File: config.mk
export PLATFORM = asap7
export DESIGN_NAME = adder_operand_sequencer_flat
export DESIGN_NICKNAME = d
export VERILOG_FILES = /design/src/rtl/adder_operand_sequencer_pkg.sv /design/src/rtl/adder_operand_sequencer_if.sv /design/src/rtl/adder_operand_sequencer_key_sync.sv /design/src/rtl/adder_operand_sequencer.sv /design/src/flat_wrapper.sv
export SDC_FILE = /design/constraint.sdc
export NUM_CORES = 1
export LEC_CHECK = 0
export BUFFER_PORTS_ARGS = -buffer_cell BUFx2_ASAP7_75t_R
export CAP_MARGIN = 20
export CORE_MARGIN = 2
export CORE_UTILIZATION = 42
export CORNER = TC
export DETAILED_ROUTE_END_ITERATION = 16
export GPL_ROUTABILITY_DRIVEN = 0
export PLACE_DENSITY = 0.69
export SLEW_MARGIN = 20
export SYNTH_ARGS = -nofsm -noshare
export SYNTH_HDL_FRONTEND = slang
export SYNTH_SLANG_ARGS = --single-unit
File: constraint.sdc
# times in ps, capacitances in fF
create_clock -name clk -period 239 [get_ports clk]
set_clock_uncertainty 5 [all_clocks]
set_input_delay 35.85 -clock clk [delete_from_list [all_inputs] [get_ports clk]]
set_output_delay 35.85 -clock clk [all_outputs]
set_load 5 [all_outputs]
File: src/rtl/adder_operand_sequencer_pkg.sv
// Purpose: shared types and defaults for the adder operand sequencer slice.
// Latency: n/a (declarations only).
// Backpressure: n/a.
package adder_operand_sequencer_pkg;

    localparam int DEF_WIDTH         = 4;
    localparam int DEF_SETTLE_CYCLES = 2;

    // The encoding is visible on the debug LEDs, so the values are fixed.
    typedef enum logic [1:0] {
        S_A      = 2'd0,
        S_B      = 2'd1,
        S_SETTLE = 2'd2,
        S_DONE   = 2'd3
    } seq_state_t;

endpackage

File: src/rtl/adder_operand_sequencer_if.sv
// Purpose: bundles the switch/key inputs, the adder operand/sum bus and the LED outputs.
// Latency: n/a (wires only).
// Backpressure: none; busy only tells the operator that load presses are being dropped.
// Ports: master = operator + adder side (drives data_in, cin_in, load, clear, acc_mode, sum_in)
//        slave  = sequencer side (drives operand_bus, result, result_valid, busy, state)
interface adder_operand_sequencer_if
    import adder_operand_sequencer_pkg::*;
#(
    parameter int WIDTH = DEF_WIDTH
);
    logic [WIDTH-1:0] data_in;
    logic             cin_in;
    logic             load;
    logic             clear;
    logic             acc_mode;
    logic [2*WIDTH:0] operand_bus;
    logic [WIDTH:0]   sum_in;
    logic [WIDTH:0]   result;
    logic             result_valid;
    logic             busy;
    logic [1:0]       state;

    modport master (
        output data_in, cin_in, load, clear, acc_mode, sum_in,
        input  operand_bus, result, result_valid, busy, state
    );

    modport slave (
        input  data_in, cin_in, load, clear, acc_mode, sum_in,
        output operand_bus, result, result_valid, busy, state
    );
endinterface

File: src/rtl/adder_operand_sequencer_key_sync.sv
// Purpose: key_sync_edge - 2-flop synchroniser plus rising-edge detect for a raw key input.
// Latency: pulse_out is high for one cycle, seen by the third clock edge after async_in rises.
// Backpressure: none; a level held high gives exactly one pulse.
// Ports: clk, resetn (async active-low), async_in (raw key), pulse_out (one-cycle pulse).
module key_sync_edge (
    input  logic clk,
    input  logic resetn,
    input  logic async_in,
    output logic pulse_out
);
    logic sync_1;
    logic sync_2;
    logic sync_prev;

    always_ff @(posedge clk or negedge resetn) begin
        if (!resetn) begin
            sync_1    <= 1'b0;
            sync_2    <= 1'b0;
            sync_prev <= 1'b0;
        end else begin
            sync_1    <= async_in;
            sync_2    <= sync_1;
            sync_prev <= sync_2;
        end
    end

    assign pulse_out = sync_2 & ~sync_prev;
endmodule

File: src/rtl/adder_operand_sequencer.sv
// Purpose: captures A/cin and B from switches on load presses, drives the ripple adder,
//          waits SETTLE_CYCLES, then registers and holds the sum; optional accumulate mode.
// Latency: B captured on load pulse in cycle t; result_valid from cycle t+SETTLE_CYCLES+1.
// Backpressure: load pulses arriving while busy (S_SETTLE) are dropped, never queued.
// Ports: clk, resetn (async active-low), bus (slave modport of adder_operand_sequencer_if).
module adder_operand_sequencer
    import adder_operand_sequencer_pkg::*;
#(
    parameter int WIDTH         = DEF_WIDTH,
    parameter int SETTLE_CYCLES = DEF_SETTLE_CYCLES
)(
    input  logic                        clk,
    input  logic                        resetn,
    adder_operand_sequencer_if.slave    bus
);
    localparam int                CNT_W      = $clog2(SETTLE_CYCLES + 1);
    localparam logic [CNT_W-1:0]  CNT_RELOAD = CNT_W'(SETTLE_CYCLES - 1);

    seq_state_t       state_q;
    seq_state_t       state_nxt;
    logic [WIDTH-1:0] a_reg;
    logic [WIDTH-1:0] b_reg;
    logic             cin_reg;
    logic [WIDTH:0]   result_reg;
    logic             result_vld;
    logic [CNT_W-1:0] cnt;
    logic             load_pulse;

    // Per-cycle control strobes decoded from the state
    logic cap_a;
    logic cap_b;
    logic acc_ld;
    logic leave_done;
    logic settle_done;

    key_sync_edge u_load_sync (
        .clk       (clk),
        .resetn    (resetn),
        .async_in  (bus.load),
        .pulse_out (load_pulse)
    );

    // State register
    always_ff @(posedge clk or negedge resetn) begin
        if (!resetn) begin
            state_q <= S_A;
        end else begin
            state_q <= state_nxt;
        end
    end

    // Next-state logic; clear wins over any simultaneous load pulse
    always_comb begin
        state_nxt = state_q;
        if (bus.clear) begin
            state_nxt = S_A;
        end else begin
            case (state_q)
                S_A:      if (load_pulse) state_nxt = S_B;
                S_B:      if (load_pulse) state_nxt = S_SETTLE;
                S_SETTLE: if (cnt == '0)  state_nxt = S_DONE;
                S_DONE:   if (load_pulse) state_nxt = bus.acc_mode ? S_SETTLE : S_B;
                default:  state_nxt = S_A;
            endcase
        end
    end

    // Output / strobe decode
    always_comb begin
        cap_a       = 1'b0;
        cap_b       = 1'b0;
        acc_ld      = 1'b0;
        leave_done  = 1'b0;
        settle_done = 1'b0;
        if (!bus.clear) begin
            case (state_q)
                S_A:      cap_a = load_pulse;
                S_B:      cap_b = load_pulse;
                S_SETTLE: settle_done = (cnt == '0);
                S_DONE: begin
                    leave_done = load_pulse;
                    acc_ld     = load_pulse & bus.acc_mode;
                    cap_a      = load_pulse & ~bus.acc_mode;
                end
                default: ;
            endcase
        end
    end

    // Operand, counter and result registers
    always_ff @(posedge clk or negedge resetn) begin
        if (!resetn) begin
            a_reg      <= '0;
            b_reg      <= '0;
            cin_reg    <= 1'b0;
            cnt        <= '0;
            result_reg <= '0;
            result_vld <= 1'b0;
        end else if (bus.clear) begin
            // The held result is kept so an aborted add leaves the LEDs unchanged.
            a_reg      <= '0;
            b_reg      <= '0;
            cin_reg    <= 1'b0;
            cnt        <= '0;
            result_vld <= 1'b0;
        end else begin
            if (cap_a) begin
                a_reg   <= bus.data_in;
                cin_reg <= bus.cin_in;
            end
            if (cap_b) begin
                b_reg <= bus.data_in;
                cnt   <= CNT_RELOAD;
            end
            if (acc_ld) begin
                // Chain the previous sum back in: low bits become A, carry-out becomes cin.
                a_reg   <= result_reg[WIDTH-1:0];
                cin_reg <= result_reg[WIDTH];
                b_reg   <= bus.data_in;
                cnt     <= CNT_RELOAD;
            end
            if (leave_done) begin
                result_vld <= 1'b0;
            end
            if (state_q == S_SETTLE && cnt != '0) begin
                cnt <= cnt - 1'b1;
            end
            if (settle_done) begin
                result_reg <= bus.sum_in;
                result_vld <= 1'b1;
            end
        end
    end

    assign bus.operand_bus  = {cin_reg, a_reg, b_reg};
    assign bus.result       = result_reg;
    assign bus.result_valid = result_vld;
    assign bus.busy         = (state_q == S_SETTLE);
    assign bus.state        = state_q;
endmodule

File: src/flat_wrapper.sv
// flat-port wrapper written by rule: the top's interface ports become plain ports
module adder_operand_sequencer_flat import adder_operand_sequencer_pkg::*;
#(
    parameter int WIDTH         = DEF_WIDTH,
    parameter int SETTLE_CYCLES = DEF_SETTLE_CYCLES
)
  (clk, resetn, bus_data_in, bus_cin_in, bus_load, bus_clear, bus_acc_mode, bus_sum_in, bus_operand_bus, bus_result, bus_result_valid, bus_busy, bus_state);
  adder_operand_sequencer_if #(.WIDTH(WIDTH)) bus_i ();
  input  logic clk;
  input  logic resetn;
  input wire logic [$bits(bus_i.data_in)-1:0] bus_data_in;
  input wire logic [$bits(bus_i.cin_in)-1:0] bus_cin_in;
  input wire logic [$bits(bus_i.load)-1:0] bus_load;
  input wire logic [$bits(bus_i.clear)-1:0] bus_clear;
  input wire logic [$bits(bus_i.acc_mode)-1:0] bus_acc_mode;
  input wire logic [$bits(bus_i.sum_in)-1:0] bus_sum_in;
  output wire logic [$bits(bus_i.operand_bus)-1:0] bus_operand_bus;
  output wire logic [$bits(bus_i.result)-1:0] bus_result;
  output wire logic [$bits(bus_i.result_valid)-1:0] bus_result_valid;
  output wire logic [$bits(bus_i.busy)-1:0] bus_busy;
  output wire logic [$bits(bus_i.state)-1:0] bus_state;
  assign bus_i.data_in = bus_data_in;
  assign bus_i.cin_in = bus_cin_in;
  assign bus_i.load = bus_load;
  assign bus_i.clear = bus_clear;
  assign bus_i.acc_mode = bus_acc_mode;
  assign bus_i.sum_in = bus_sum_in;
  assign bus_operand_bus = bus_i.operand_bus;
  assign bus_result = bus_i.result;
  assign bus_result_valid = bus_i.result_valid;
  assign bus_busy = bus_i.busy;
  assign bus_state = bus_i.state;
  adder_operand_sequencer #(.WIDTH(WIDTH), .SETTLE_CYCLES(SETTLE_CYCLES)) u_core (.clk(clk), .resetn(resetn), .bus(bus_i));
endmodule
File: asap7_excerpts/config.mk
# Some lines of asap7/config.mk
# A value set with ?= is a default, which the design's own settings replace.
export DONT_USE_CELLS          = *x1p*_ASAP7* *xp*_ASAP7*
export DONT_USE_CELLS          += SDF* ICG*
export IO_PLACER_H             ?= M4
export IO_PLACER_V             ?= M5
export PLACE_DENSITY ?= 0.60
export MIN_ROUTING_LAYER       ?= M2
export MIN_CLK_ROUTING_LAYER   ?= M4
export MAX_ROUTING_LAYER       ?= M7
File: asap7_excerpts/tech.lef
# Some lines of asap7/lef/asap7_tech_1x_201209.lef
LAYER M2
  TYPE ROUTING ;
  DIRECTION HORIZONTAL ;
  WIDTH 0.018 ;
  PITCH 0.045 0.036 ;
END M2
LAYER M3
  TYPE ROUTING ;
  DIRECTION VERTICAL ;
  PITCH 0.036 ;
  WIDTH 0.018 ;
END M3
LAYER M4
  TYPE ROUTING ;
  DIRECTION HORIZONTAL ;
  PITCH 0.048 ;
  WIDTH 0.024 ;
END M4
LAYER M5
  TYPE ROUTING ;
  DIRECTION VERTICAL ;
  PITCH 0.048 ;
  WIDTH 0.024 ;
END M5
LAYER M6
  TYPE ROUTING ;
  DIRECTION HORIZONTAL ;
  PITCH 0.064 ;
  WIDTH 0.032 ;
END M6
LAYER M7
  TYPE ROUTING ;
  DIRECTION VERTICAL ;
  PITCH 0.064 ;
  WIDTH 0.032 ;
  TYPE ROUTING ;
  DIRECTION VERTICAL ;
END M7
# Some lines of asap7/lef/asap7sc7p5t_28_R_1x_220121a.lef
SITE asap7sc7p5t
  CLASS CORE ;
  SIZE 0.054 BY 0.270 ;
END asap7sc7p5t
File: asap7_excerpts/setRC.tcl
# Some lines of asap7/setRC.tcl
# kohm/um and fF/um, for estimates until the routed wires are extracted.
set_layer_rc -layer M2 -resistance 4.62311E-02 -capacitance 1.84542E-01
set_layer_rc -layer M3 -resistance 3.63251E-02 -capacitance 1.53955E-01
set_layer_rc -layer M4 -resistance 2.03083E-02 -capacitance 1.89434E-01
set_layer_rc -layer M5 -resistance 1.93005E-02 -capacitance 1.71593E-01
set_layer_rc -layer M6 -resistance 1.18619E-02 -capacitance 1.76146E-01
set_layer_rc -layer M7 -resistance 1.25311E-02 -capacitance 1.47030E-01
set_wire_rc -signal -resistance 3.23151E-02 -capacitance 1.73323E-01
set_wire_rc -clock -resistance 5.13971E-02 -capacitance 1.44549E-01
File: asap7_excerpts/cells.lib
/* An excerpt, not the whole library; the values are those that the flow read. It holds, for a
   selection of cell families, the type with the most total area after synthesis of the first run.
   Some cells of the worst setup path after layout of the first run are included. Some of that
   path's arcs have their delay table, in full. Of an arc's conditions, only those that set its
   delay on the path are kept. Further tables are examples, with their first few index points only.
   Units and nominal conditions, the same in each file, are given once. Everything else is left out.
   */
/* asap7/lib/NLDM/asap7sc7p5t_AO_RVT_TT_nldm_211120.lib.gz */
library (asap7sc7p5t_AO_RVT_TT_nldm_211120) {
  delay_model : table_lookup;
  capacitive_load_unit (1,ff);
  leakage_power_unit : "1pW";
  time_unit : "1ps";
  voltage_unit : "1V";
  input_threshold_pct_fall : 50;
  input_threshold_pct_rise : 50;
  nom_temperature : 25;
  nom_voltage : 0.7;
  output_threshold_pct_fall : 50;
  output_threshold_pct_rise : 50;
  slew_lower_threshold_pct_fall : 10;
  slew_lower_threshold_pct_rise : 10;
  slew_upper_threshold_pct_fall : 90;
  slew_upper_threshold_pct_rise : 90;
  operating_conditions (PVT_0P7V_25C) {
    process : 1;
    temperature : 25;
    voltage : 0.7;
  }
  lu_table_template (delay_template_7x7_x1) {
    variable_1 : input_net_transition;
    variable_2 : total_output_net_capacitance;
  }
  cell (AOI22x1_ASAP7_75t_R) {
    area : 0.1458;
    pin (Y) {
      direction : output;
      function : "(!A1 * !B1) + (!A1 * !B2) + (!A2 * !B1) + (!A2 * !B2)";
      max_capacitance : 46.08;
      timing () {
        related_pin : "B2";
        timing_sense : negative_unate;
        timing_type : combinational;
        when : "(!A1 * A2 * B1)";
        cell_rise (delay_template_7x7_x1) {
          index_1 ("5, 10, 20, 40, 80, 160, 320");
          index_2 ("0.72, 1.44, 2.88, 5.76, 11.52, 23.04, 46.08");
          values ( \
            "12.093, 14.985, 20.6589, 31.8668, 54.1662, 98.6811, 187.648", \
            "13.3971, 16.3207, 22.0386, 33.2867, 55.6096, 100.148, 189.128", \
            "15.877, 18.8783, 24.6317, 35.9448, 58.3262, 102.937, 191.939", \
            "19.5424, 23.0954, 29.6523, 41.1379, 63.525, 108.169, 197.243", \
            "24.7335, 29.2888, 37.1477, 50.695, 74.3134, 118.861, 208.161", \
            "31.8711, 37.8315, 48.0576, 65.0085, 92.8201, 140.552, 229.658", \
            "41.9652, 49.9257, 63.3174, 85.2802, 120.18, 177.503, 273.141" \
          );
        }
      }
    }
    pin (A1) {
      direction : input;
      capacitance : 1.07125;
    }
    pin (A2) {
      direction : input;
      capacitance : 1.20547;
    }
    pin (B1) {
      direction : input;
      capacitance : 0.977455;
    }
    pin (B2) {
      direction : input;
      capacitance : 1.12135;
    }
  }
}
/* asap7/lib/NLDM/asap7sc7p5t_INVBUF_RVT_TT_nldm_220122.lib.gz */
library (asap7sc7p5t_INVBUF_RVT_TT_nldm_211120) {
  power_lut_template (power_template_7x7_x1) {
    variable_1 : input_transition_time;
    variable_2 : total_output_net_capacitance;
  }
  cell (INVx1_ASAP7_75t_R) {
    area : 0.04374;
    leakage_power () {
      value : 51.1588;
    }
    pin (Y) {
      direction : output;
      function : "!A";
      max_capacitance : 46.08;
      internal_power () {
        related_pin : "A";
        rise_power (power_template_7x7_x1) {
          index_1 ("5, 10, 20");
          index_2 ("0.72, 1.44");
          values ( \
            "0.121576, 0.124757", \
            "0.116237, 0.119238", \
            "0.114365, 0.116262" \
          );
        }
      }
    }
    pin (A) {
      direction : input;
      capacitance : 0.619928;
    }
  }
}
/* asap7/lib/NLDM/asap7sc7p5t_OA_RVT_TT_nldm_211120.lib.gz */
library (asap7sc7p5t_OA_RVT_TT_nldm_211120) {
  lu_table_template (delay_template_7x7_x1) {
    variable_1 : input_net_transition;
    variable_2 : total_output_net_capacitance;
  }
  cell (OA21x2_ASAP7_75t_R) {
    area : 0.10206;
    pin (Y) {
      direction : output;
      function : "(A1 * B) + (A2 * B)";
      max_capacitance : 92.16;
      timing () {
        related_pin : "A1";
        timing_sense : positive_unate;
        timing_type : combinational;
        cell_fall (delay_template_7x7_x1) {
          index_1 ("5, 10, 20, 40, 80, 160, 320");
          index_2 ("1.44, 2.88, 5.76, 11.52, 23.04, 46.08, 92.16");
          values ( \
            "23.8591, 27.3456, 33.0815, 43.1277, 62.1637, 99.7438, 174.61", \
            "25.1168, 28.5936, 34.3381, 44.4101, 63.4601, 101.034, 175.903", \
            "27.6404, 31.1131, 36.8611, 46.9376, 66.0017, 103.549, 178.44", \
            "32.2388, 35.7356, 41.5246, 51.5884, 70.4543, 108.009, 182.874", \
            "39.1001, 42.8197, 48.804, 59.0562, 78.017, 115.582, 190.418", \
            "49.133, 53.105, 59.41, 69.9982, 89.3092, 126.96, 201.885", \
            "63.2581, 67.6833, 74.4906, 85.5832, 104.962, 142.539, 217.486" \
          );
        }
      }
    }
    pin (A1) {
      direction : input;
      capacitance : 0.554684;
    }
    pin (A2) {
      direction : input;
      capacitance : 0.584891;
    }
    pin (B) {
      direction : input;
      capacitance : 0.572654;
    }
  }
}
/* asap7/lib/NLDM/asap7sc7p5t_SEQ_RVT_TT_nldm_220123.lib */
library (asap7sc7p5t_SEQ_RVT_TT_nldm_220123) {
  power_lut_template (passive_power_template_7x1) {
    variable_1 : input_transition_time;
  }
  cell (DFFASRHQNx1_ASAP7_75t_R) {
    area : 0.37908;
    leakage_power () {
      value : 288.555;
    }
    pin (QN) {
      direction : output;
      function : "IQN";
      max_capacitance : 46.08;
    }
    pin (CLK) {
      direction : input;
      capacitance : 0.462899;
      internal_power () {
        when : "(!D * !RESETN * !SETN * !QN)";
        rise_power (passive_power_template_7x1) {
          index_1 ("5, 10");
          values ( \
            "0.267014, 0.264108" \
          );
        }
      }
    }
    pin (D) {
      direction : input;
      capacitance : 0.561679;
    }
    pin (RESETN) {
      direction : input;
      capacitance : 0.73979;
    }
    pin (SETN) {
      direction : input;
      capacitance : 1.07945;
    }
    ff (IQN,IQNN) {
      clear : "!SETN";
      clocked_on : "CLK";
      next_state : "!D";
      preset : "!RESETN";
    }
  }
}
/* asap7/lib/NLDM/asap7sc7p5t_SIMPLE_RVT_TT_nldm_211120.lib.gz */
library (asap7sc7p5t_SIMPLE_RVT_TT_nldm_211120) {
  lu_table_template (delay_template_7x7_x1) {
    variable_1 : input_net_transition;
    variable_2 : total_output_net_capacitance;
  }
  cell (OR3x1_ASAP7_75t_R) {
    area : 0.08748;
    leakage_power () {
      value : 98.7865;
    }
    pin (Y) {
      direction : output;
      function : "(A) + (B) + (C)";
      max_capacitance : 46.08;
    }
    pin (A) {
      direction : input;
      capacitance : 0.591509;
    }
    pin (B) {
      direction : input;
      capacitance : 0.553062;
    }
    pin (C) {
      direction : input;
      capacitance : 0.553348;
    }
  }
  cell (OR5x1_ASAP7_75t_R) {
    area : 0.11664;
    pin (Y) {
      direction : output;
      function : "(A) + (B) + (C) + (D) + (E)";
      max_capacitance : 46.08;
      timing () {
        related_pin : "E";
        timing_sense : positive_unate;
        timing_type : combinational;
        cell_fall (delay_template_7x7_x1) {
          index_1 ("5, 10, 20, 40, 80, 160, 320");
          index_2 ("0.72, 1.44, 2.88, 5.76, 11.52, 23.04, 46.08");
          values ( \
            "45.4282, 49.9858, 57.2298, 69.0952, 89.6148, 127.793, 202.651", \
            "46.5301, 51.051, 58.3369, 70.1981, 90.7104, 128.885, 203.747", \
            "48.4148, 52.9409, 60.2208, 72.0801, 92.6114, 130.787, 205.631", \
            "51.6454, 56.1852, 63.4548, 75.3126, 95.836, 134.026, 208.878", \
            "56.4926, 61.1164, 68.4875, 80.4544, 101.062, 139.182, 214.048", \
            "62.7173, 67.5539, 75.1443, 87.3886, 108.389, 146.953, 221.826", \
            "71.0968, 76.2651, 84.3625, 97.1768, 118.579, 157.382, 232.573" \
          );
        }
      }
    }
    pin (A) {
      direction : input;
      capacitance : 0.516661;
    }
    pin (B) {
      direction : input;
      capacitance : 0.469667;
    }
    pin (C) {
      direction : input;
      capacitance : 0.468006;
    }
    pin (D) {
      direction : input;
      capacitance : 0.468636;
    }
    pin (E) {
      direction : input;
      capacitance : 0.505944;
    }
  }
}
# Use of the excerpt's cells after synthesis of the first run
# synth_cell_usage
lib_cell	n	total_area_um2
DFFASRHQNx1	22	8.340
INVx1	30	1.312
OR3x1	11	0.962
AOI22x1	5	0.729
OA21x2	7	0.714
OR5x1	2	0.233
types not in the excerpt (19)	44	4.505
total	121	16.796

# Slew, load and delay along the final worst setup path of the first run
# Extracted parasitics: loads include the wires, and delays are computed at the effective capacitance, not at the whole load.
# layout_path_start
path_type	register to register
launch_clk_at_ps	46.8
# layout_arcs
lib_cell	arc	edge_in_out	input_wire_delay_ps	in_slew_ps	output_load_fF	arc_delay_ps	out_arrival_ps
DFFASRHQNx1	CLK->QN	rise->fall	0.0	35.3	1.56	68.3	115.0
BUFx3	A->Y	fall->fall	0.1	28.6	2.55	26.3	141.4
OR2x2	B->Y	fall->fall	0.5	11.4	1.21	24.0	165.9
OR5x1	E->Y	fall->fall	0.1	10.3	2.44	56.1	222.1
OA21x2	A1->Y	fall->fall	0.1	29.3	1.16	29.1	251.3
AOI22x1	B2->Y	fall->rise	0.1	10.6	0.74	13.6	265.0
# layout_path_end
arrival_ps	265.1
required_ps	262.0
slack_ps	-3.1

==> results of run 1 <==
## cell families (layout without fill, tap and decap cells)
family,count (synthesis),in the layout
AOI/OAI and AO/OA,27,27
xor gates and xnor gates,1,1
buffers and inverters,37,85
DFF,22,22
other,1,22
and+or+nand+nor,33,33
## synth_stat cells (2+ instances only)
master        n
OAI21x1       4
INVx1        30
NAND2x1       2
AOI22x1       5
OR3x1        11
AND3x1        3
BUFx2         3
NOR2x1        3
OA211x2       3
AND2x2        6
DFFASRHQNx1  22
OR2x2         3
AO21x1        5
OR5x1         2
BUFx6f        3
OA21x2        7
## report_power, final
| group | internal [uW] | total [uW] | switching (uW) |
|---|---|---|---|
| Sequential | 99.1 | 109 | 9.54 |
| Clock | 13.2 | 44.1 | 30.9 |
| Combinational | 44.5 | 104 | 59.2 |
| Total | 157 | 256 | 99.6 |
## timing repair
action	CTS	global route
hold endpoints to repair	27	0
hold buffers	7	0
pin swaps	3	16
setup endpoints to repair	2	13
resized for setup	5	5
setup buffers	3	0
## stage by stage
stage               total power [uW]  area [sq um]  hold slack [ps]
CTS                            257.1         22.63            1.312
global placement               210.3         21.52            36.57
global route                   266.3         22.77           0.2366
detailed placement             211.6         21.52            36.87
finish                         256.4         22.77           0.6754
floorplan                      183.3         17.71            9.687
## layer usage
layer	up-vias	GRT usage
M7	-	0
M6	0	0
M5	0	0.01908
M4	19	0.01857
M3	80	0.08084
M2	697	0.08633
M1	505	-
## final timing paths
| check | endpoint | startpoint | cells past startpoint |
|---|---|---|---|
| max | u_core.cin_reg | u_core.bus.state[0] | 5 |
| min | u_core.cnt[0] | bus_clear | 2 |
| max reg2reg | u_core.cin_reg | u_core.bus.state[0] | 5 |
| min reg2reg | u_core.u_load_sync.sync_2 | u_core.u_load_sync.sync_1 | 1 |
| max in group asynchronous | u_core.cnt[1] | resetn | 2 |
| min in group asynchronous | u_core.a_reg[3] | resetn | 2 |
## layout make-up
cell class                      count  area (sq um)
Fill cell                         223         14.43
Sequential cell                    22         8.340
Timing Repair Buffer               51         4.082
Clock buffer                        3        0.2187
Multi-Input combinational cell     61         6.444
Inverter                           31         1.443
Tap cell                           44         1.283
Tie cell                           22        0.9623
## worst register-to-register path: cells and delay by family, from the launching register on
family                 cells  stage delay [ps]
flip-flops                 1               68
AND/OR/NAND/NOR            2               81
buffers and inverters      1               26
AO/OA/AOI/OAI              2               43
==> flow_metrics.tcl, run 1 <==
set metrics [dict create \
    clock.fmax_ghz 4.130 \
    io_pins 33 \
    rsz0062_at_grt "yes" \
    first_global_vias 1199 \
    drive_gt1_frac 0.4211 \
    startpoint_type "register" \
    vias 1301 \
    initial_core_util 0.4514 \
    rows 22 \
    yosysWarnings 1 \
    cap_violations 0 \
    first_iter_violations 62 \
    async_flop_share 1.000 \
    stdcell_count 234 \
    syn-cell-area_sq_um 16.80 \
    cts_tree "done" \
    synth_ff_type "DFFASRHQNx1" \
    ctsLongestPathBuffers 2 \
    grt_start_max_net_pins 23 \
    dpl.cell_count 221 \
    layout_commonest_cell "BUFx2" \
    dieHeight_um 10.32 \
    drcViolationCount 0 \
    clk_pin_slew_ps 35 \
    top_layer "M5" \
    status "finished, violations left" \
    worst-path-buf-inv 1 \
    period_minus_slack_ps 242.1 \
    synth_seq_cells 22 \
    setup-tns-final_ps -10.84 \
    finalWorstSetupSlack_ps -3.115 \
    design.die.area_sq_um 106.6 \
    vdd_drop_max_mv 2.824 \
    p_leak_uw 0.01647 \
    violations "setup timing" \
    cts_max_level 1 \
    grt_use_total 0.04199 \
    cp_max_fo 4 \
    clk_latency_ps 47 \
    slowest_delay_ps 68 \
    via_per_inst 5.560 \
    synth_top_area_share 0.4965 \
    end_kind "register" \
    seq_area_frac_synth 0.4965 \
    wl_per_cell_um 1.521 \
    io_buffer_count 32 \
    nets 207 \
    critPathSlowestCell "DFFASRHQNx1" \
    hp-class "in -> reg" \
    cts.sinks 22 \
    cts-root-buf "BUFx2" \
    m2Wirelength_um 140 \
    wl_m3_um 168 \
    synth_cell_types 25 \
    fin_util 0.6121 \
    postRouteAntennaNets 0 \
    worstPathCellList "BUFx3 -> OR2x2 -> OR5x1 -> OA21x2 -> AOI22x1" \
    cts-buffers-inserted 3 \
    fin_crit_sh 1.013 \
    max-slew-margin-rel 0.7027 \
    post-place-ws_ps 6.632 \
    grt_pass1_wl_um 586 \
    antenna_cells 0 \
    synth_cells 121 \
    synth-compound-area-share 0.1918 \
    crit_required_ps 262 \
    final_cell_mix "BUFx2 (41), INVx1 (27), DFFASRHQNx1 (22), TIEHIx1 (22), OR3x1 (11)" \
    critPathArrivalTime_ps 265 \
    core_sq_um 37.21 \
    firstDrtPassIters 2 \
    grt-ovfl-total 0 \
    route.m4.wl_um 30 \
    largest_reg_flops 5 \
    synth_area_leaders "DFFASRHQNx1 (50%), INVx1 (7.8%), OR3x1 (5.7%)" \
    synthXorXnorAreaFrac 0.009549 \
    syn_to_final_growth_pct 35.59 \
    rrSetupSlack_ps -3 \
    die_x_um 10.32 \
    tightest_slew_ps 95.15 \
    synth_simple_gate_area_share 0.1788 \
    slew_violations 0 \
    hold_viol 0 \
    synth.avg_cell_area_sq_um 0.1388 \
    synth_comb_area_leader "compound AO/OA/AOI/OAI gates" \
    wl_um 356 \
    dp.final_hpwl_um 295.7 \
    synthAdderAreaFrac 0 \
    path_class "reg -> reg" \
    setup_viol_count_final 4 \
    crit_family "simple AND/OR/NAND/NOR gates" \
    synth_area_leader_cell "DFFASRHQNx1" \
    p_per_area_mw_per_mm2 11260 \
]
(Power assumes the default switching activity.)
==> run 2, diff against run 1 <==
PLACE_DENSITY = 0.77   (was 0.69)
==> run 2 against run 1 <==
The flow still finishes with violations (setup timing). Worst hold slack better by 3.0 ps. Clock-buffer cell count is 1 higher. Combinational power increased by 5%. Non-clock buffer count is the same. Sequential power hardly changed. Register-to-register slack worse by 5 ps. Final cell count increased by 0.43%. Clock power increased by 35%. Die area is the same. Maximum frequency decreased by 2.1%. Critical path depth is the same.
==> flow_metrics.tcl, run 2 (synthesis gave the netlist of run 1 again) <==
set metrics [dict create \
    crit_required_ps 262 \
    io_buffer_count 32 \
    core_sq_um 37.21 \
    wl_um 365 \
    vias 1290 \
    grt_pass1_wl_um 605 \
    largest_reg_flops 5 \
    cts-buffers-inserted 3 \
    cts-root-buf "BUFx2" \
    cp_max_fo 4 \
    first_global_vias 1320 \
    grt_use_total 0.04245 \
    design.die.area_sq_um 106.6 \
    crit_family "simple AND/OR/NAND/NOR gates" \
    clk_pin_slew_ps 37 \
    clock.fmax_ghz 4.042 \
    r2r_start "u_core.bus.state[1]" \
    vdd_drop_max_mv 3.957 \
    final_cell_mix "BUFx2 (42), INVx1 (28), DFFASRHQNx1 (22), TIEHIx1 (22), OR3x1 (11)" \
    cts.sinks 22 \
    worstPathCellList "BUFx3 -> OR2x2 -> OR5x1 -> OA21x2 -> AOI22x1" \
    grt-ovfl-total 0 \
    multi_input_area_sq_um 6.619 \
    status "finished, violations left" \
    violations "setup timing" \
    io_pins 33 \
    hold_viol 0 \
    critPathArrivalTime_ps 271 \
    cap_violations 0 \
    ctsLongestPathBuffers 2 \
    path_class "reg -> reg" \
    slowest_delay_ps 68 \
    max-slew-margin-rel 0.7084 \
    finalWorstSetupSlack_ps -8.417 \
    critPathSlowestCell "DFFASRHQNx1" \
    p_per_area_mw_per_mm2 12040 \
    fin_crit_sh 1.035 \
    nets 207 \
    syn_to_final_growth_pct 37.15 \
    initial_core_util 0.4514 \
    reg2reg_to "u_core.a_reg[3]" \
    dpl.cell_count 220 \
    route.m4.wl_um 41 \
    p_leak_uw 0.01670 \
    postRouteAntennaNets 0 \
    stdcell_count 235 \
    grt_start_max_net_pins 23 \
    tightest_slew_ps 93.31 \
    slew_violations 0 \
    cts_max_level 1 \
    wl_per_cell_um 1.553 \
    drive_gt1_frac 0.4188 \
    first_iter_violations 16 \
    m2Wirelength_um 125 \
    die_x_um 10.32 \
    dieHeight_um 10.32 \
    end_kind "register" \
    nFillCells 205 \
    dp.final_hpwl_um 295.3 \
    reg2regPathDepth 5 \
    cts_tree "done" \
    period_minus_slack_ps 247.4 \
    layout_commonest_cell "BUFx2" \
    setup-tns-final_ps -52.12 \
    wl_m3_um 179 \
    rows 22 \
    rrSetupSlack_ps -8 \
    startpoint_type "register" \
    hp-class "in -> async" \
    drcViolationCount 0 \
    regArea_sq_um 8.340 \
    worst-path-buf-inv 1 \
    via_per_inst 5.489 \
    setup_viol_count_final 11 \
    rsz0062_at_grt "yes" \
    antenna_cells 0 \
    total_power_uw 277.4 \
    firstDrtPassIters 3 \
    clk_latency_ps 47 \
]
run 2: changes by cell type in the layout (fill, tap and decap cells not counted):
cell | before | now
AND2x2 | 6 | 3
INVx1 | 27 | 28
INVx2 | 3 | 2
BUFx6f | 3 | 2
AND2x4 | 0 | 3
BUFx8 | 0 | 1
BUFx2 | 41 | 42
run 2: cell type report:
type | instances | share of cell area
tie | 22 | 0.04177
clock buffer | 4 | 0.01709
multi-input combinational | 61 | 0.2873
timing repair buffer | 51 | 0.1741
sequential | 22 | 0.3620
tap | 44 | 0.05570
inverter | 31 | 0.06203
run 2: layer usage:
layer  vias to the layer above  GRT usage  share of wire
M7                           -          0              0
M6                           0          0              0
M5                           0    0.01832          0.049
M4                          18    0.02229           0.11
M3                          78    0.08592           0.49
M2                         688    0.08020           0.34
M1                         506          -              -
run 2: worst max path at each step:
| stage | from | end | slack [ps] | depth (start not counted) |
|---|---|---|---|---|
| after floorplan | u_core.bus.state[0] | u_core.cin_reg | 3 | 5 |
| after global placement | u_core.bus.state[1] | u_core.a_reg[3] | 8 | 4 |
| after detailed placement | u_core.bus.state[1] | u_core.cin_reg | 4 | 4 |
| after CTS | u_core.bus.state[1] | u_core.b_reg[2] | -1 | 6 |
| after global routing | u_core.bus.state[1] | u_core.a_reg[3] | -13 | 5 |
| final | u_core.bus.state[1] | u_core.a_reg[3] | -8 | 5 |
run 2: metrics by stage:
step                      setup slack, ps    util  instance area [sq um]  hold slack (ps)
after floorplan                     3.232       -                  17.71            9.687
after global placement              7.771  0.5760                  21.43            36.43
after detailed placement            4.241  0.5760                  21.43            36.41
after CTS                          -1.153  0.6121                  22.77            4.277
after global routing               -13.10  0.6191                  23.04            3.884
final                              -8.417  0.6191                  23.04            3.674
run 2: what timing repair did:
| item | 4_1_cts | 5_1_grt |
|---|---|---|
| endpoints found under the setup margin | 2 | 15 |
| gates resized for setup | 4 | 6 |
| hold buffers | 8 | 0 |
| setup buffers | 3 | 0 |
| hold endpoints to repair | 29 | 0 |
| pin swaps | 9 | 8 |
run 2: power breakdown:
part / internal (uW) / total, uW / switching (uW)
Clock: 27.0 / 59.6 / 32.6
Combinational: 48.2 / 109 / 60.7
Sequential: 99.1 / 109 / 9.84
Total: 174 / 277 / 103
==> run 3, diff against run 2 <==
SYNTH_HIERARCHICAL = 1   (was default)
SYNTH_MINIMUM_KEEP_SIZE = 0   (was default)
==> run 3 against run 2 <==
Highest routed layer unchanged. Utilization increased by 1.2 points. The flow still finishes with violations (setup timing). Sequential cell count unchanged. Combinational power decreased by 8%. Final cell count increased by 1.7%. Clock power decreased by 1%.
==> flow_metrics.tcl, run 3 <==
set metrics [dict create \
    synth_top_area_share 0.5026 \
    synth_most_common_cell "INVx1" \
    m2Wirelength_um 132 \
    vdd_drop_max_mv 3.923 \
    io_pins 33 \
    period_minus_slack_ps 254.6 \
    grt-ovfl-total 0 \
    wl_m3_um 175 \
    largest_reg_flops 5 \
    firstDrtPassIters 2 \
    fin_util 0.6316 \
    p_per_area_mw_per_mm2 11250 \
    die_x_um 10.29 \
    path_class "reg -> reg" \
    ctsLongestPathBuffers 2 \
    ys_top_cells_by_count "INVx1 (27), DFFASRHQNx1 (22), AND2x2 (8), AO21x1 (8), OR3x1 (7)" \
    drive_gt1_frac 0.4564 \
    finalWorstSetupSlack_ps -15.58 \
    async_flop_share 1.000 \
    nFillCells 198 \
    antenna_cells 0 \
    syn_to_final_growth_pct 40.42 \
    cts.sinks 22 \
    yosysWarnings 34 \
    cts-buffers-inserted 3 \
    fin_crit_sh 1.065 \
    cp_max_fo 5 \
    wl_per_cell_um 1.519 \
    design.die.area_sq_um 105.8 \
    postRouteAntennaNets 0 \
    first_iter_violations 34 \
    synth_area_leader_cell "DFFASRHQNx1" \
    clock.fmax_ghz 3.928 \
    end_kind "register" \
    grt_start_max_net_pins 23 \
    synth_cell_types 25 \
    layout_commonest_cell "BUFx2" \
    slew_violations 0 \
    io_buffer_count 32 \
    dieHeight_um 10.29 \
    final_cell_mix "BUFx2 (43), INVx1 (25), DFFASRHQNx1 (22), TIEHIx1 (22), BUFx3 (13)" \
    dpl.cell_count 219 \
    clk_latency_ps 48 \
    rows 22 \
    hold_viol 0 \
    first_global_vias 1147 \
    nets 211 \
    drcViolationCount 0 \
    core_sq_um 36.89 \
    synth_cells 120 \
    wl_um 363 \
    critPathArrivalTime_ps 280 \
    hp-class "in -> async" \
    synth_seq_cells 22 \
    violations "setup timing" \
    max-slew-margin-rel 0.7013 \
    setup_viol_count_final 4 \
    synth_area_leaders "DFFASRHQNx1 (50%), INVx1 (7.1%), AND2x2 (4.2%)" \
    cts_max_level 1 \
    clk_pin_slew_ps 37 \
    grt_pass1_wl_um 567 \
    via_per_inst 5.201 \
    route.m4.wl_um 42 \
    initial_core_util 0.4498 \
    tightest_slew_ps 95.59 \
    stdcell_count 239 \
    status "finished, violations left" \
    dp.final_hpwl_um 280 \
    rsz0062_at_grt "yes" \
    synth.avg_cell_area_sq_um 0.1383 \
    startpoint_type "register" \
    grt_use_total 0.04059 \
    vias 1243 \
    p_leak_uw 0.01760 \
    seq_area_frac_synth 0.5026 \
    cts-root-buf "BUFx2" \
    cap_violations 0 \
    cts_tree "done" \
    crit_required_ps 265 \
    syn-cell-area_sq_um 16.59 \
    synth_ff_type "DFFASRHQNx1" \
]
==> run 3: changes by cell type after synthesis, moves of 3 or more <==
cell     before  now
AOI22x1       5    0
INVx1        30   27
NAND2x1       2    5
OR3x1        11    7
BUFx4f        0    3
AO221x2       0    3
AO21x1        5    8
==> run 3: metrics by stage <==
| stage | setup WS [ps] | total power (uW) | TNS, ps | area [sq um] | hold WS, ps |
|---|---|---|---|---|---|
| 6_report | -15.58 | 262.1 | -57.61 | 23.30 | 2.349 |
| 4_1_cts | -16.00 | 259.2 | -45.14 | 22.64 | 1.015 |
| 3_5_place_dp | -9.963 | 197.1 | -29.32 | 21.23 | 36.48 |
| 5_1_grt | -24.58 | 272.1 | -131.4 | 23.30 | 0.1687 |
| 3_3_place_gp | -6.058 | 196.1 | -17.53 | 21.23 | 36.41 |
| 2_1_floorplan | -17.38 | 171.2 | -77.94 | 17.48 | 9.687 |
==> run 3: layer usage <==
layer / global-route usage / share of wire
M2: 0.08248 / 0.36
M4: 0.02340 / 0.12
M6: 0 / 0
M3: 0.07867 / 0.48
M5: 0.01374 / 0.036
M7: 0 / 0
==> run 3: logic make-up (layout without fill, tap and decap cells) <==
kind of cell    count (synthesis)  count (layout)  share of synthesized area
simple gates                   32              32                     0.1775
buf+inv                        36              91                     0.1265
compound gates                 27              27                     0.1784
other cells                     2              22                   0.005272
flops                          22              22                     0.5026
xor+xnor                        1               1                   0.009666
==> run 3: worst paths after layout <==
check / start / slack (ps) / end / cells past startpoint
max: u_core/u_load_sync/sync_2 / -16 / u_core/a_reg[1] / 7
min: resetn / 2 / u_core/cnt[0] / 2
max reg2reg: u_core/u_load_sync/sync_2 / -16 / u_core/a_reg[1] / 7
min reg2reg: u_core/u_load_sync/sync_1 / 41 / u_core/u_load_sync/sync_2 / 1
max in group asynchronous: resetn / 197 / u_core/a_reg[2] / 2
min in group clk: bus_data_in[2] / 4 / u_core/a_reg[2] / 3
==> run 3: where the power goes <==
part	internal [uW]	switching, uW
Sequential	94.0	8.77
Clock	27.0	31.9
Combinational	45.4	55.0
==> run 3: cell type report <==
class	instances	area [sq um]	share of cell area
flip-flops and latches	22	8.340	0.3579
well taps	44	1.283	0.05507
inverters	30	1.443	0.06195
repair buffers	57	4.636	0.1990
tie cells	22	0.9623	0.04130
clock buffers	4	0.3937	0.01690
multi-input cells	60	6.240	0.2678
==> run 3: timing repair <==
item	4_1_cts	5_1_grt
hold buffers	8	1
hold endpoints to repair	28	1
endpoints found under the setup margin	10	13
setup buffers	4	3
pin swaps	3	7
gates resized for setup	4	7
==> run 3: critical path, stage by stage (launching register included) <==
cell	delay [ps]
DFFASRHQNx1	74
INVx4	12
AND2x4	21
INVx3	7
OR5x1	55
BUFx3	30
NOR2x1	10
AO221x2	22
